<file path="config.mk">
export PLATFORM = ihp-sg13g2
export DESIGN_NAME = instr_encoder
export DESIGN_NICKNAME = d
export VERILOG_FILES = /design/src/rtl/encoder_pkg.sv /design/src/rtl/imm_pack.sv /design/src/rtl/instr_encoder.sv
export SDC_FILE = /design/constraint.sdc
export NUM_CORES = 1
export LEC_CHECK = 0
export CAP_MARGIN = 20
export CORE_MARGIN = 24
export CORE_UTILIZATION = 35
export DETAILED_ROUTE_END_ITERATION = 8
export DONT_BUFFER_PORTS = 1
export GPL_TIMING_DRIVEN = 0
export SYNTH_ARGS = -nofsm -noshare
export SYNTH_HDL_FRONTEND = slang
export SYNTH_SLANG_ARGS = --single-unit
</file>
<file path="constraint.sdc">
create_clock -name clk_i -period 2.6 [get_ports clk_i]
set_input_delay 0.52 -clock clk_i [delete_from_list [all_inputs] [get_ports clk_i]]
set_output_delay 0.52 -clock clk_i [all_outputs]
set_load 0.05 [all_outputs]
</file>
<file path="src/rtl/encoder_pkg.sv">
// Shared types, opcodes and immediate-range helpers for the RV32I instruction encoder.
package encoder_pkg;

  typedef enum logic [2:0] {
    FMT_R  = 3'd0,
    FMT_I  = 3'd1,
    FMT_S  = 3'd2,
    FMT_B  = 3'd3,
    FMT_U  = 3'd4,
    FMT_J  = 3'd5,
    FMT_LI = 3'd6
  } fmt_e;

  typedef enum logic [1:0] {
    ST_IDLE       = 2'd0,
    ST_BEAT_FIRST = 2'd1,
    ST_BEAT_LAST  = 2'd2
  } state_e;

  localparam logic [6:0]  OP_LUI   = 7'b0110111;
  localparam logic [6:0]  OP_OPIMM = 7'b0010011;
  localparam logic [31:0] NOP      = 32'h0000_0013;

  // 12-bit signed: everything above bit 11 is a copy of bit 11.
  function automatic logic imm_fits_i(input logic [31:0] imm);
    return imm[31:11] == {21{imm[11]}};
  endfunction

  function automatic logic imm_fits_s(input logic [31:0] imm);
    return imm_fits_i(imm);
  endfunction

  // 13-bit signed, halfword aligned.
  function automatic logic imm_fits_b(input logic [31:0] imm);
    return (imm[0] == 1'b0) && (imm[31:12] == {20{imm[12]}});
  endfunction

  // Upper 20 bits only; the low 12 bits cannot be expressed.
  function automatic logic imm_fits_u(input logic [31:0] imm);
    return imm[11:0] == 12'h000;
  endfunction

  // 21-bit signed, halfword aligned.
  function automatic logic imm_fits_j(input logic [31:0] imm);
    return (imm[0] == 1'b0) && (imm[31:20] == {12{imm[20]}});
  endfunction

endpackage

</file>
<file path="src/rtl/imm_pack.sv">
// Combinational packer: scatters fields and the immediate into one RV32I word and
// reports whether the immediate is representable. Unrepresentable -> NOP.
module imm_pack
  import encoder_pkg::*;
(
  input  fmt_e        fmt_i,
  input  logic [6:0]  opcode_i,
  input  logic [4:0]  rd_i,
  input  logic [4:0]  rs1_i,
  input  logic [4:0]  rs2_i,
  input  logic [2:0]  funct3_i,
  input  logic [6:0]  funct7_i,
  input  logic [31:0] imm_i,
  output logic [31:0] instr_o,
  output logic        legal_o
);

  // Per-format bit scatter and legality; illegal or unknown formats collapse to NOP.
  always_comb begin
    // NOTE: every output gets a default before the case so no path leaves it unassigned (no latch).
    instr_o = NOP;
    legal_o = 1'b0;
    case (fmt_i)
      FMT_R: begin
        instr_o = {funct7_i, rs2_i, rs1_i, funct3_i, rd_i, opcode_i};
        legal_o = 1'b1;
      end
      FMT_I: begin
        instr_o = {imm_i[11:0], rs1_i, funct3_i, rd_i, opcode_i};
        legal_o = imm_fits_i(imm_i);
      end
      FMT_S: begin
        instr_o = {imm_i[11:5], rs2_i, rs1_i, funct3_i, imm_i[4:0], opcode_i};
        legal_o = imm_fits_s(imm_i);
      end
      FMT_B: begin
        instr_o = {imm_i[12], imm_i[10:5], rs2_i, rs1_i, funct3_i,
                   imm_i[4:1], imm_i[11], opcode_i};
        legal_o = imm_fits_b(imm_i);
      end
      FMT_U: begin
        instr_o = {imm_i[31:12], rd_i, opcode_i};
        legal_o = imm_fits_u(imm_i);
      end
      FMT_J: begin
        instr_o = {imm_i[20], imm_i[10:1], imm_i[11], imm_i[19:12], rd_i, opcode_i};
        legal_o = imm_fits_j(imm_i);
      end
      default: begin
        instr_o = NOP;
        legal_o = 1'b0;
      end
    endcase
    if (!legal_o) instr_o = NOP;
  end

endmodule

</file>
<file path="src/rtl/instr_encoder.sv">
// RV32I instruction encoder with LI pseudo-op expansion and a registered
// valid/ready output stream (one beat per cycle, one cycle request-to-beat).
module instr_encoder
  import encoder_pkg::*;
(
  input  logic        clk_i,
  input  logic        rst_ni,
  input  logic        req_valid_i,
  output logic        req_ready_o,
  input  logic [2:0]  req_fmt_i,
  input  logic [6:0]  req_opcode_i,
  input  logic [4:0]  req_rd_i,
  input  logic [4:0]  req_rs1_i,
  input  logic [4:0]  req_rs2_i,
  input  logic [2:0]  req_funct3_i,
  input  logic [6:0]  req_funct7_i,
  input  logic [31:0] req_imm_i,
  output logic        instr_valid_o,
  input  logic        instr_ready_i,
  output logic [31:0] instr_o,
  output logic        instr_last_o,
  output logic        err_o
);

  state_e      state_q, state_d;
  logic [31:0] instr_q, instr_d;
  logic        last_q, last_d;
  logic        err_q, err_d;
  logic [4:0]  rd_q, rd_d;
  logic [11:0] lo_q, lo_d;

  fmt_e        req_fmt;
  logic        accept;
  logic        li_fits12;
  logic        li_two;
  logic [19:0] li_upper;

  fmt_e        pk_fmt;
  logic [6:0]  pk_op;
  logic [4:0]  pk_rd;
  logic [4:0]  pk_rs1;
  logic [2:0]  pk_f3;
  logic [31:0] pk_imm;
  logic [31:0] pk_word;
  logic        pk_legal;

  assign req_fmt     = fmt_e'(req_fmt_i);
  assign req_ready_o = (state_q == ST_IDLE) | ((state_q == ST_BEAT_LAST) & instr_ready_i);
  assign accept      = req_valid_i & req_ready_o;

  // (imm + 0x800)[31:12]: the +0x800 only carries into bit 12 when bit 11 is set,
  // which pre-compensates for the sign-extended ADDI that follows. Wraps mod 2^32.
  assign li_fits12 = imm_fits_i(req_imm_i);
  assign li_upper  = req_imm_i[31:12] + {19'd0, req_imm_i[11]};
  assign li_two    = (req_fmt == FMT_LI) & ~li_fits12 & (req_imm_i[11:0] != 12'h000);

  // Select what the shared packer encodes: the second LI beat from held copies,
  // otherwise the incoming request (LI rewritten to ADDI or LUI).
  always_comb begin
    pk_fmt = req_fmt;
    pk_op  = req_opcode_i;
    pk_rd  = req_rd_i;
    pk_rs1 = req_rs1_i;
    pk_f3  = req_funct3_i;
    pk_imm = req_imm_i;
    if (state_q == ST_BEAT_FIRST) begin
      pk_fmt = FMT_I;
      pk_op  = OP_OPIMM;
      pk_rd  = rd_q;
      pk_rs1 = rd_q;
      pk_f3  = 3'b000;
      pk_imm = {{20{lo_q[11]}}, lo_q};
    end else if (req_fmt == FMT_LI) begin
      pk_f3 = 3'b000;
      if (li_fits12) begin
        pk_fmt = FMT_I;
        pk_op  = OP_OPIMM;
        pk_rs1 = 5'd0;
      end else begin
        pk_fmt = FMT_U;
        pk_op  = OP_LUI;
        pk_imm = {li_upper, 12'h000};
      end
    end
  end

  imm_pack u_imm_pack (
    .fmt_i    (pk_fmt),
    .opcode_i (pk_op),
    .rd_i     (pk_rd),
    .rs1_i    (pk_rs1),
    .rs2_i    (req_rs2_i),
    .funct3_i (pk_f3),
    .funct7_i (req_funct7_i),
    .imm_i    (pk_imm),
    .instr_o  (pk_word),
    .legal_o  (pk_legal)
  );

  // Next-state and next-output-register logic for the beat FSM.
  always_comb begin
    state_d = state_q;
    instr_d = instr_q;
    last_d  = last_q;
    err_d   = err_q;
    rd_d    = rd_q;
    lo_d    = lo_q;
    if (accept) begin
      instr_d = pk_word;
      err_d   = ~pk_legal;
      last_d  = ~li_two;
      rd_d    = req_rd_i;
      lo_d    = req_imm_i[11:0];
      state_d = li_two ? ST_BEAT_FIRST : ST_BEAT_LAST;
    end else begin
      case (state_q)
        ST_BEAT_FIRST: begin
          if (instr_ready_i) begin
            instr_d = pk_word;
            err_d   = 1'b0;
            last_d  = 1'b1;
            state_d = ST_BEAT_LAST;
          end
        end
        ST_BEAT_LAST: begin
          if (instr_ready_i) state_d = ST_IDLE;
        end
        default: state_d = state_q;
      endcase
    end
  end

  // Control state and the visible output register, cleared by reset.
  always_ff @(posedge clk_i) begin
    // NOTE: sequential state uses non-blocking assignments so every flop samples pre-edge values.
    if (!rst_ni) begin
      state_q <= ST_IDLE;
      instr_q <= 32'h0;
      last_q  <= 1'b0;
      err_q   <= 1'b0;
    end else begin
      state_q <= state_d;
      instr_q <= instr_d;
      last_q  <= last_d;
      err_q   <= err_d;
    end
  end

  // Request holding copies for the second LI beat.
  always_ff @(posedge clk_i) begin
    // NOTE: these datapath copies are deliberately unreset; they are only read after an accept loads them.
    rd_q <= rd_d;
    lo_q <= lo_d;
  end

  assign instr_valid_o = (state_q != ST_IDLE);
  assign instr_o       = instr_q;
  assign instr_last_o  = last_q;
  assign err_o         = err_q;

endmodule

</file>
# Yosys cells after proc, flatten, opt, wreduce, memory -nomap -nowiden
# Index checks and enable logic that the tools add are counted.
[totals]
ff_bits = 53
inputBits = 71
out_inout_bits = 36
elab_cells = 75
[classes]
addsub = 1
n_eq_ne = 14
mux = 32
bitwise_logic = 9
reduce_logical = 13
[ops]
columns = ["op", "n"]
rows = [
  ["2-to-1 mux 32 bit", 7],
  ["case mux 32 bit (6 select lines)", 1],
  ["equality test 20 bit", 2],
  ["adder 20 x 1 -> 20 bit", 1],
  ["2-to-1 mux 5 bit", 4],
  ["equality test 19 bit", 1],
  ["2-to-1 mux 3 bit", 5],
  ["2-to-1 mux 7 bit", 2],
  ["zero test 12 bit", 1],
  ["nonzero test 12 bit", 1],
  ["equality test 11 bit", 1],
  ["equality test 3 bit (second input constant)", 3],
  ["2-to-1 mux 2 bit", 4],
  ["equality test 3 x 2 -> 1 bit (second input constant)", 2],
  ["2-to-1 mux 1 bit", 6],
  ["2-to-1 mux 6 bit", 1],
  ["inequality test 3 bit (second input constant)", 2],
  ["nonzero test 2 bit", 3],
  ["case mux 1 bit (5 select lines)", 1],
  ["bitwise AND 1 bit", 4],
  ["inverter 1 bit", 4],
  ["case mux 2 bit (2 select lines)", 1],
  ["equality test 3 x 1 -> 1 bit (second input constant)", 1],
  ["zero test 3 bit", 1],
  ["other kinds (9)", 10],
]

# Depth between registers and ports, before layout
# Gate-level depths: netlist of the first run.
[logic_depth]
ltp_word = 11
depth_mapped = 16

# Cells and area by module
# Synthesis of the first run repeated with hierarchy kept, for this count alone.
[unflattened]
hier_cells = 606
hier_area_um2 = 8030.8
[by_module_without_submodules]
columns = ["mod", "n_inst", "cells_per_inst", "area_each_um2"]
rows = [
  ["instr_encoder", 1, 437, 6334.0],
  ["imm_pack", 1, 169, 1696.8],
]

# Least setup slack after synthesis of the first run
# OpenSTA, ideal clock, no wires.
[synth_timing]
kind = "input port to flip-flop"
startpoint = "input req_imm_i[11]"
endpoint = "register instr_q[10], in the netlist instr_o[10]"
t_arrival_ns = 2.269
t_required_ns = 2.471
path_slack_ns = 0.202
path_stages = 16
n_path_buf = 6
cell_sequence = "buf_4 nand3_1 buf_2 nor4_2 buf_8 nand4_1 a221oi_1 nand4_1 o21ai_1 nand4_1 nand4_1 buf_4 nand3_1 buf_4 buf_8 o21ai_1"
[synth_via]
elab_chain_len = 11
elab_cells_between_ends = 28
[synth_rtl]
columns = ["item", "line_no", "source"]
rows = [
  ["from (decl)", "instr_encoder.sv:17", "input logic [31:0] req_imm_i,"],
  ["adder 20 x 1 -> 20 bit / equality test 20 bit (equally long branches)", "instr_encoder.sv:54, encoder_pkg.sv:26", ""],
  ["2-to-1 mux 32 bit / 2-to-1 mux 3 bit (equally long branches)", "instr_encoder.sv:75", "if (li_fits12) begin"],
  ["2-to-1 mux 32 bit / 2-to-1 mux 3 bit (equally long branches)", "instr_encoder.sv:73", "end else if (req_fmt == FMT_LI) begin"],
  ["2-to-1 mux 32 bit / 2-to-1 mux 3 bit (equally long branches)", "instr_encoder.sv:66", "if (state_q == ST_BEAT_FIRST) begin"],
  ["equality test 19 bit (tied with other cells)", "encoder_pkg.sv:35", "return (imm[0] == 1'b0) && (imm[31:12] == {20{imm[12]}});"],
  ["logical AND 1 bit (tied with other cells)", "encoder_pkg.sv:35", ""],
  ["case mux 1 bit (5 select lines)", "imm_pack.sv:23", "case (fmt_i)"],
  ["2-to-1 mux 32 bit *", "imm_pack.sv:54", "if (!legal_o) instr_o = NOP;"],
  ["2-to-1 mux 32 bit", "instr_encoder.sv:118", "if (instr_ready_i) begin"],
  ["2-to-1 mux 32 bit", "instr_encoder.sv:116", "case (state_q)"],
  ["2-to-1 mux 32 bit *", "instr_encoder.sv:108", "if (accept) begin"],
  ["to (signal assigned)", "instr_encoder.sv:143", "instr_q <= instr_d;"],
  ["to (decl)", "instr_encoder.sv:26", "logic [31:0] instr_q, instr_d;"],
]
# Mark *: on every way between the ends. The rest lies on a longest branch, timed or not. The select of a mux whose other input is x is not followed.
# A chain may end at the register's enable or synchronous reset.

# Final worst setup path of the first run
[layout_timing]
startpoint = "input req_fmt_i[2]"
endpoint = "register instr_q[26], in the netlist instr_o[26]"
[layout_via]
elab_chain_len = 10
elab_cells_between_ends = 25
[layout_rtl]
columns = ["item", "line_no", "source"]
rows = [
  ["from (decl)", "instr_encoder.sv:10", "input logic [2:0] req_fmt_i,"],
  ["equality test 3 bit", "instr_encoder.sv:73", ""],
  ["2-to-1 mux 32 bit / 2-to-1 mux 3 bit (equally long branches)", "instr_encoder.sv:73", ""],
  ["2-to-1 mux 32 bit / 2-to-1 mux 3 bit (equally long branches)", "instr_encoder.sv:66", ""],
  ["equality test 19 bit (tied with other cells)", "encoder_pkg.sv:35", ""],
  ["logical AND 1 bit (tied with other cells)", "encoder_pkg.sv:35", ""],
  ["case mux 1 bit (5 select lines)", "imm_pack.sv:23", ""],
  ["2-to-1 mux 32 bit *", "imm_pack.sv:54", ""],
  ["2-to-1 mux 32 bit", "instr_encoder.sv:118", ""],
  ["2-to-1 mux 32 bit", "instr_encoder.sv:116", ""],
  ["2-to-1 mux 32 bit *", "instr_encoder.sv:108", ""],
]
# Marked as above.

==> results of run 1 <==
worst max-delay path: cells and delay by family:
family                 cells  cell delay [ps]
buffers and inverters     10              870
AND/OR/NAND/NOR            7              770
AO/OA/AOI/OAI              3              380
cells by family after synthesis:
kind of cell           Yosys count  share of synthesized area
AND/OR/NAND/NOR                231                     0.2896
AO/OA/AOI/OAI                  132                     0.1936
buffers and inverters           60                    0.08465
flip-flops                      53                     0.3638
multiplexers                    20                    0.05110
XOR/XNOR                         8                    0.01627
other                            1                   0.001017
layout make-up:
| class | count | area share |
|---|---|---|
| clock buffers | 9 | 0.02516 |
| inverters | 16 | 0.01032 |
| repair buffers | 56 | 0.06880 |
| flip-flops and latches | 53 | 0.3077 |
| tie cells | 53 | 0.04558 |
| clock inverters | 3 | 0.001935 |
| multi-input cells | 391 | 0.4724 |
| plain buffers | 42 | 0.06816 |
state kept, by name, indices dropped and copies added (netlist names):
signal and cells:
rd_q 5, err_o 1, lo_q 12, state_q 2, instr_last_o 1, instr_o 32
repair_timing:
item                                    in CTS  in global routing
resized for setup                           17                 17
setup buffers                               17                 17
hold buffers                                 0                  0
pin swaps                                   16                 31
endpoints found under the setup margin      32                 32
per-layer routing:
layer	global-route usage	share of wire	vias up
Metal4	0.002577	0.040	2
Metal1	-	-	2046
Metal2	0.1729	0.50	1940
Metal3	0.1197	0.46	145
Metal5	0	0.000049	-
where the power goes:
group | internal (mW) | switching (mW)
logic | 0.114 | 0.148
registers | 1.16 | 0.0487
clock network | 0.258 | 0.205
synthesized netlist by cell type:
library cell,n,area [um^2]
nand2_1,65,471.7
o21ai_1,58,526.2
dfrbpq_1,53,2596
nor2_1,37,268.5
a21oi_1,26,235.9
buf_1,25,181.4
a221oi_1,24,348.4
nand3_1,23,208.7
and2_1,22,199.6
mux2_1,19,344.7
a22oi_1,18,195.3
inv_1,16,87.09
nand4_1,16,174.2
nor3_1,15,136.1
buf_8,9,212.3
nor4_1,9,97.98
nor2b_1,8,72.58
and3_1,7,88.91
nand2b_1,7,63.50
a21o_1,6,76.20
and4_1,6,87.09
buf_4,6,87.09
or2_1,6,54.43
buf_2,4,36.29
or3_1,4,50.80
xnor2_1,4,58.06
xor2_1,4,58.06
nand3b_1,2,25.40
or4_1,2,29.03
mux2_2,1,19.96
nor3_2,1,16.33
nor4_2,1,21.77
tiehi,1,7.258
how the worst min path moves through the flow:
stage	endpoint	slack [ps]	cells past startpoint
3_5_place_dp	lo_q[7]	310	1
4_1_cts	lo_q[7]	320	1
3_3_place_gp	rd_q[0]	310	1
5_1_grt	rd_q[3]	330	1
2_1_floorplan	rd_q[4]	300	1
6_report	rd_q[0]	320	1
per-stage QoR:
stage          total power, mW  setup WS, ps
2_1_floorplan            1.394         201.6
3_3_place_gp             1.447        -113.6
3_5_place_dp             1.460        -640.3
4_1_cts                  1.930       0.08860
5_1_grt                  2.007        -41.69
6_report                 1.938         94.21
==> results by group, run 1 <==
Die
  – Die area: 0.03641 mm^2
  – # rows: 37
  – Die H: 190.8 um
  – Initial core utilization: 0.3580
  – Chip width: 190.8 um
  – Core area: 0.01994 mm^2
  – Ports: 107
  – Tap Count: 0

Cells and area
  – Final design utilization: 0.4232
  – Most common cell after layout, fill and taps aside: buf_1
  – Fraction of layout cells with a size suffix above 1: 0.07705
  – Finished Layout Cells: 623
  – Nets: 693
  – Most frequent cells in the layout: 72 x buf_1, 65 x nand2_1, 58 x o21ai_1, 53 x dfrbpq_1, 53 x tiehi
  – Area growth syn-to-layout: 18.23%
  – # fillers: 1268
  – Area taken by multi-input logic gates: 0.003986 mm^2
  – Fin area: 0.008439 mm^2
  – Area occupied by registers: 0.002596 mm^2
  – Inserted Diodes: 0

Routing
  – WL final: 20.32 mm
  – Metal2 WL: 10.21 mm
  – Vias post-DR: 4133
  – Antenna Nets Post-Route: 0
  – WL Metal4: 809 um
  – # DRC: 0
  – WL/cell: 32.62 um
  – Metal3 routed WL: 9.305 mm
  – DRT Pass-1 Iters: 4
  – Post-DR vias/cell: 6.634
  – Detailed Route Iter0 Violations: 313

Logic synthesis
  – Ys Warns: 1
  – Seq cells post-synth: 53
  – Cell area after synthesis: 0.007138 mm^2
  – Syn avg cell area: 14.13 um^2
  – Sequential area share after synthesis: 0.3638
  – Cell count after synthesis: 505
  – Library cells used by synthesis: 33

Critical path
  – Crit path cell chain: buf_16 -> buf_16 -> nand3b_1 -> buf_4 -> buf_8 -> buf_16 -> nor3_2 -> buf_1 -> nand3_1 -> a221oi_1 -> buf_2 -> nand3_1 -> o21ai_1 -> nand3_1 -> nand4_1 -> nand3_1 -> buf_8 -> buf_16 -> buf_16 -> o21ai_1
  – Worst r2r src: state_q[0]
  – Critical Path End: instr_o[26]
  – CP Launch Type: primary input
  – CP arrival: 2550 ps
  – Max incr delay on CP: 180 ps
  – R2r endpoint: instr_o[31]
  – Crit Path Category: primary input to flip-flop
  – Critical Path Source: req_fmt_i[2]
  – Slowest CP cell: a221oi_1
  – Critical Path RT: 2650 ps
  – Crit-path max FO: 8
  – Reg2reg setup slack: 250 ps
  – Cell depth of the worst flop-to-flop path: 14
  – Most used cell, CP: buf_16
  – Crit path capture type: flip-flop

Timing
  – Fin crit share: 0.9638
  – Worst slew pin tran: 497.9 ps
  – Min cycle time layout: 2506 ps
  – Worst hold slack: 319.8 ps
  – Hold Violations, Final: 0
  – Max Fclk: 0.3991 GHz
  – Fin. max-slew vios: 0
  – Slew headroom: 0.8014
  – # setup viols final: 0
  – Max-fanout violation count: 0
  – Setup TNS: 0 ps
  – RSZ-0062 raised after global routing: true
  – Skew final: 5.686 ps

Clock tree
  – Htree depth: 3
  – Worst-Skew Late Latency: 180 ps
  – CTS Sinks: 53
  – Worst-case clock buffer depth: 2
  – CTS clk-pin slew, worst paths: 40 ps
  – Root Driver: buf_8
  – Num CTS Buffers: 9
  – CTS tree: done

Global route
  – Gr usage total: 0.07232
  – Gr ovfl total: 0
  – First-pass GRT wire length: 29.25 mm
  – Antenna violations before repair: 0
  – Largest net degree at the start of global routing: 9
  – Vias in the first global route: 4045

Pwr
  – P per Cell Area: 229.7 mW/mm^2
  – Maximum vdd ir drop: 0.002888 V
  – Leakage: 751.2 nW

Job
  – Max-cap violations: 0

Outcome
  – Outcome: complete, no violations

Placement
  – Placed Cells incl. Taps: 579
  – Placer Congestion: 0.5706
  – I/O Buffers: 0
  – DP HPWL: 16.71 mm
  – DP Area: 0.007675 mm^2

Hold path
  – Min-Delay Path Class: flip-flop to flip-flop
  – Worst hold start: rd_q[0]
Power figures use the tool's default switching activity.
==> run 2: changes to the inputs <==
--- a/config.mk
+++ b/config.mk
@@ -11,6 +11,7 @@
 export DETAILED_ROUTE_END_ITERATION = 8
 export DONT_BUFFER_PORTS = 1
 export GPL_TIMING_DRIVEN = 0
+export SETUP_SLACK_MARGIN = 0.2
 export SYNTH_ARGS = -nofsm -noshare
 export SYNTH_HDL_FRONTEND = slang
 export SYNTH_SLANG_ARGS = --single-unit
==> run 2 against run 1 <==
Effect of this change:
- clock skew down 1.5 ps
- total power up 0.35%
- core utilization up 0.62 points
- first-iteration DRC count up 15%
- final cell count up 1.6%
- non-clock buffer count up 10
- maximum frequency down 1.9%
- combinational power up 3%
- flip-flop and latch count unchanged
- worst setup slack worse by 47 ps
==> results by group, run 2 (synthesis gave the netlist of run 1 again) <==
Cells and area
  – Inserted Diodes: 0
  – Area growth syn-to-layout: 19.95%
  – Nets: 703
  – Most common cell after layout, fill and taps aside: buf_1
  – Fraction of layout cells with a size suffix above 1: 0.09163
  – Number of flip-flops under the largest register name: 32
  – Most frequent cells in the layout: 77 x buf_1, 65 x nand2_1, 58 x o21ai_1, 53 x dfrbpq_1, 53 x tiehi
  – Final design utilization: 0.4294

Critical path
  – Critical Path RT: 2650 ps
  – R2r endpoint: instr_o[16]
  – Slowest CP cell: nor4_2
  – Crit Path Category: primary input to flip-flop
  – Top Family by Delay on Critical Path: buffers and inverters
  – CP Launch Type: primary input
  – Worst r2r src: state_q[0]
  – CP arrival: 2600 ps
  – Crit-path max FO: 8
  – Critical path buffers and inverters: 10
  – Crit path depth: 19
  – Reg2reg setup slack: 240 ps
  – Critical Path Source: req_imm_i[13]
  – Crit path capture type: flip-flop
  – Critical Path End: instr_o[16]
  – Max incr delay on CP: 210 ps
  – Cell depth of the worst flop-to-flop path: 18
  – Crit path cell chain: buf_4 -> nand3_1 -> buf_4 -> nor4_2 -> buf_8 -> buf_16 -> mux2_2 -> buf_1 -> buf_1 -> a221oi_1 -> a21o_1 -> nand4_1 -> nand4_1 -> buf_4 -> nand3_1 -> buf_8 -> buf_16 -> buf_16 -> o21ai_1

Clock tree
  – Root Driver: buf_8
  – Htree depth: 3
  – Worst-case clock buffer depth: 2
  – CTS clk-pin slew, worst paths: 30 ps
  – Num CTS Buffers: 9
  – CTS tree: done
  – Worst-Skew Late Latency: 180 ps
  – CTS Sinks: 53

Job
  – Max-cap violations: 0

Die
  – Ports: 107
  – Die area: 0.03641 mm^2
  – Core area: 0.01994 mm^2
  – Initial core utilization: 0.3580
  – Tap Count: 0
  – # rows: 37
  – Die H: 190.8 um
  – Chip width: 190.8 um

Routing
  – Vias post-DR: 4298
  – Post-DR vias/cell: 6.790
  – Metal3 routed WL: 9.404 mm
  – WL Metal4: 1.183 mm
  – Antenna Nets Post-Route: 0
  – Metal2 WL: 10.19 mm
  – Uppermost layer routed: Metal5
  – WL final: 20.82 mm
  – # DRC: 0
  – DRT Pass-1 Iters: 5
  – WL/cell: 32.89 um
  – Detailed Route Iter0 Violations: 361

Timing
  – Final setup margin: 46.97 ps
  – RSZ-0062 raised after global routing: true
  – Max-fanout violation count: 0
  – Slew headroom: 0.7939
  – Max Fclk: 0.3917 GHz
  – Fin crit share: 0.9819
  – Fin. max-slew vios: 0
  – Worst slew pin tran: 516.7 ps
  – Hold Violations, Final: 0
  – Skew final: 4.153 ps
  – Min cycle time layout: 2553 ps
  – # setup viols final: 0
  – Worst hold slack: 320.6 ps
  – Setup TNS: 0 ps

Global route
  – Antenna violations before repair: 0
  – Gr usage total: 0.07345
  – First-pass GRT wire length: 29.78 mm
  – Largest net degree at the start of global routing: 9
  – Vias in the first global route: 4068
  – Gr ovfl total: 0

Pwr
  – Maximum vdd ir drop: 0.002886 V
  – Total power: 1.945 mW
  – Leakage: 748.3 nW
  – P per Cell Area: 227.2 mW/mm^2

Placement
  – Placer Congestion: 0.5706
  – I/O Buffers: 0
  – DP HPWL: 16.71 mm
  – Post-place setup slack: -640.3 ps

Hold path
  – Min-Delay Path Class: flip-flop to flip-flop

Outcome
  – Outcome: complete, no violations
## run 2: timing repair
item                       CTS  global route
hold buffers                 0             0
pin swaps                   39            24
gates resized for setup     30            15
setup endpoints to repair   33            33
setup buffers               22            20
## run 2: how the worst min path moves through the flow
stage | to | cells past startpoint | from
global route | rd_q[3] | 1 | rd_q[3]
floorplan | rd_q[4] | 1 | rd_q[4]
detailed placement | lo_q[7] | 1 | lo_q[7]
global placement | rd_q[0] | 1 | rd_q[0]
CTS | lo_q[7] | 1 | lo_q[7]
finish | lo_q[8] | 1 | lo_q[8]
## run 2: power breakdown
part / switching (mW) / internal, mW
registers: 0.0489 / 1.16
logic: 0.152 / 0.118
clock network: 0.203 / 0.258
total: 0.404 / 1.54
## run 2: area by class of cell
class | instances | area (um^2)
fill | 1254 | 11380
multi-input combinational | 391 | 4008
sequential | 53 | 2596
timing repair buffer | 64 | 658.6
buffer | 44 | 598.8
tie | 53 | 384.7
clock buffer | 9 | 212.3
inverter | 16 | 87.09
clock inverter | 3 | 16.33
## run 2: per-stage QoR
stage          std cells  instance area, um^2
2_1_floorplan        557                 7515
3_3_place_gp         557                 7515
3_5_place_dp         579                 7675
4_1_cts              613                 8343
5_1_grt              633                 8562
6_report             633                 8562
## run 2: per-layer routing
layer / global-route usage / vias up
Metal1: - / 2068
Metal2: 0.1767 / 2007
Metal3: 0.1209 / 210
Metal4: 0.002332 / 13
Metal5: 0 / -
==> run 3: changes to the inputs <==
--- a/config.mk
+++ b/config.mk
@@ -7,10 +7,11 @@
 export LEC_CHECK = 0
 export CAP_MARGIN = 20
 export CORE_MARGIN = 24
-export CORE_UTILIZATION = 35
+export CORE_UTILIZATION = 55
 export DETAILED_ROUTE_END_ITERATION = 8
 export DONT_BUFFER_PORTS = 1
 export GPL_TIMING_DRIVEN = 0
+export PLACE_DENSITY = 0.72
 export SETUP_SLACK_MARGIN = 0.2
 export SYNTH_ARGS = -nofsm -noshare
 export SYNTH_HDL_FRONTEND = slang
==> run 3 against run 2 <==
Effect of this change:
- count of clock-buffer cells in the layout unchanged
- maximum frequency grew 2.0%
- clock power is 34% lower
- via count shrank 3.3%
- final area shrank 3.6%
- first-iteration DRC count decreased by 11%
- flip-flop and latch count unchanged
- final cell count decreased by 2.8%
- sequential share of layout area up 1.1 points
==> results by group, run 3 (synthesis gave the netlist of run 1 again) <==
Critical path
  – CP arrival: 2600 ps
  – Top Family by Delay on Critical Path: simple AND/OR/NAND/NOR gates
  – Crit path depth: 19
  – CP Launch Type: primary input
  – Critical Path End: instr_o[13]
  – Worst r2r src: state_q[0]
  – R2r endpoint: instr_o[13]
  – Max incr delay on CP: 260 ps
  – Critical Path RT: 2700 ps
  – Cell depth of the worst flop-to-flop path: 17
  – Slowest CP cell: a221oi_1
  – Crit-path max FO: 8
  – Crit path cell chain: buf_16 -> buf_16 -> nand3b_1 -> buf_4 -> nor4_2 -> buf_8 -> buf_16 -> nand4_1 -> a221oi_1 -> nand4_1 -> o21ai_1 -> nand4_1 -> nand4_1 -> buf_4 -> nand3_1 -> buf_4 -> buf_8 -> buf_8 -> o21ai_1
  – Crit path capture type: flip-flop
  – Crit Path Category: primary input to flip-flop
  – Critical path buffers and inverters: 9
  – Reg2reg setup slack: 270 ps
  – Critical Path Source: req_fmt_i[2]
  – Most used cell, CP: nand4_1

Die
  – Chip width: 161.9 um
  – Die H: 161.9 um
  – Tap Count: 0
  – # rows: 29
  – Core area: 0.01247 mm^2
  – Die area: 0.02622 mm^2
  – Initial core utilization: 0.5724
  – Ports: 107

Cells and area
  – Number of flip-flops under the largest register name: 32
  – Fraction of layout cells with a size suffix above 1: 0.08130
  – Most common cell after layout, fill and taps aside: nand2_1
  – Final design utilization: 0.6619
  – Finished Layout Cells: 615
  – Inserted Diodes: 0
  – Nets: 685
  – Most frequent cells in the layout: 65 x nand2_1, 59 x buf_1, 58 x o21ai_1, 53 x dfrbpq_1, 53 x tiehi
  – Area growth syn-to-layout: 15.63%
  – # fillers: 669

Global route
  – First-pass GRT wire length: 28.58 mm
  – Vias in the first global route: 3965
  – Largest net degree at the start of global routing: 9
  – Gr usage total: 0.09799
  – Antenna violations before repair: 0
  – Gr ovfl total: 0

Clock tree
  – Worst-Skew Late Latency: 240 ps
  – Htree depth: 3
  – Root Driver: buf_4
  – CTS tree: done
  – Num CTS Buffers: 9
  – CTS Sinks: 53
  – CTS clk-pin slew, worst paths: 50 ps
  – Worst-case clock buffer depth: 2
  – Cts hold-fix bufs: 0

Pwr
  – Maximum vdd ir drop: 0.002663 V
  – Total power: 1.771 mW
  – Leakage: 300.6 nW
  – P per Cell Area: 214.5 mW/mm^2

Routing
  – WL/cell: 31.31 um
  – Vias post-DR: 4155
  – # DRC: 0
  – Post-DR vias/cell: 6.756
  – DRT Pass-1 Iters: 5
  – WL final: 19.26 mm
  – Detailed Route Iter0 Violations: 322
  – Antenna Nets Post-Route: 0

Hold path
  – Min-Delay Path Class: flip-flop to flip-flop
  – Hold path cells: 1
  – Worst hold start: lo_q[8]

Timing
  – Slew headroom: 0.8061
  – Min cycle time layout: 2503 ps
  – RSZ-0062 raised after global routing: true
  – Skew final: 8.026 ps
  – Max-fanout violation count: 0
  – Fin. max-slew vios: 0
  – Max Fclk: 0.3995 GHz
  – Worst slew pin tran: 486.1 ps
  – # setup viols final: 0
  – Fin crit share: 0.9627
  – Worst hold slack: 325.9 ps
  – Hold Violations, Final: 0

Job
  – Max-cap violations: 0

Placement
  – DP HPWL: 15.97 mm
  – I/O Buffers: 0
  – Placed Cells incl. Taps: 579
  – Placer Congestion: 0.5262

Outcome
  – Outcome: complete, no violations
## run 3: per-stage QoR
stage	area, um^2	worst slack, ps	TNS, ps
after floorplan	7515	201.6	0
after global placement	7515	-124.4	-2339
after detailed placement	7675	-666.9	-16160
after CTS	8156	126.4	0
after global routing	8254	-25.13	-183.8
final	8254	96.88	0
## run 3: metal layers
| layer | GRT usage | vias to the layer above | routed length, um |
|---|---|---|---|
| Metal5 | 0 | - | 29 |
| Metal4 | 0.0001724 | 4 | 1103 |
| Metal3 | 0.1547 | 205 | 8775 |
| Metal2 | 0.2473 | 1922 | 9349 |
| Metal1 | - | 2024 | - |
## run 3: worst min-delay path by stage
stage / slack (ps) / to
6_report: 330 / lo_q[8]
5_1_grt: 330 / rd_q[3]
4_1_cts: 330 / lo_q[8]
3_5_place_dp: 310 / rd_q[2]
3_3_place_gp: 310 / rd_q[4]
2_1_floorplan: 300 / rd_q[4]
## run 3: cell type report
cell class	instances	area, um^2	area share
Sequential cell	53	2596	0.3146
Buffer	44	538.9	0.06529
Inverter	16	87.09	0.01055
Tie cell	53	384.7	0.04660
Timing Repair Buffer	46	535.2	0.06485
Multi-Input combinational cell	391	3964	0.4803
Clock buffer	9	130.6	0.01583
Clock inverter	3	16.33	0.001978
## run 3: what timing repair did
item,in CTS,in global routing
setup buffers,19,5
gates cloned,0,0
pin swaps,26,13
setup endpoints to repair,33,33
resized for setup,21,11
## run 3: worst register-to-register path, stage delays in order (launching register included)
cell,delay [ps]
dfrbpq_1,230
nor2b_2,180
buf_1,120
buf_1,180
buf_1,150
buf_2,160
nor2_1,70
o21ai_1,50
nand3_1,150
a22oi_1,140
nand4_1,140
nand4_1,90
buf_4,100
nand3_1,80
buf_4,110
buf_8,80
buf_8,70
o21ai_1,90
## run 3: report_power, final
part | total [mW] | switching, mW | internal, mW
clock network | 0.304 | 0.173 | 0.131
logic | 0.259 | 0.148 | 0.111
registers | 1.21 | 0.0487 | 1.16
total | 1.77 | 0.369 | 1.40
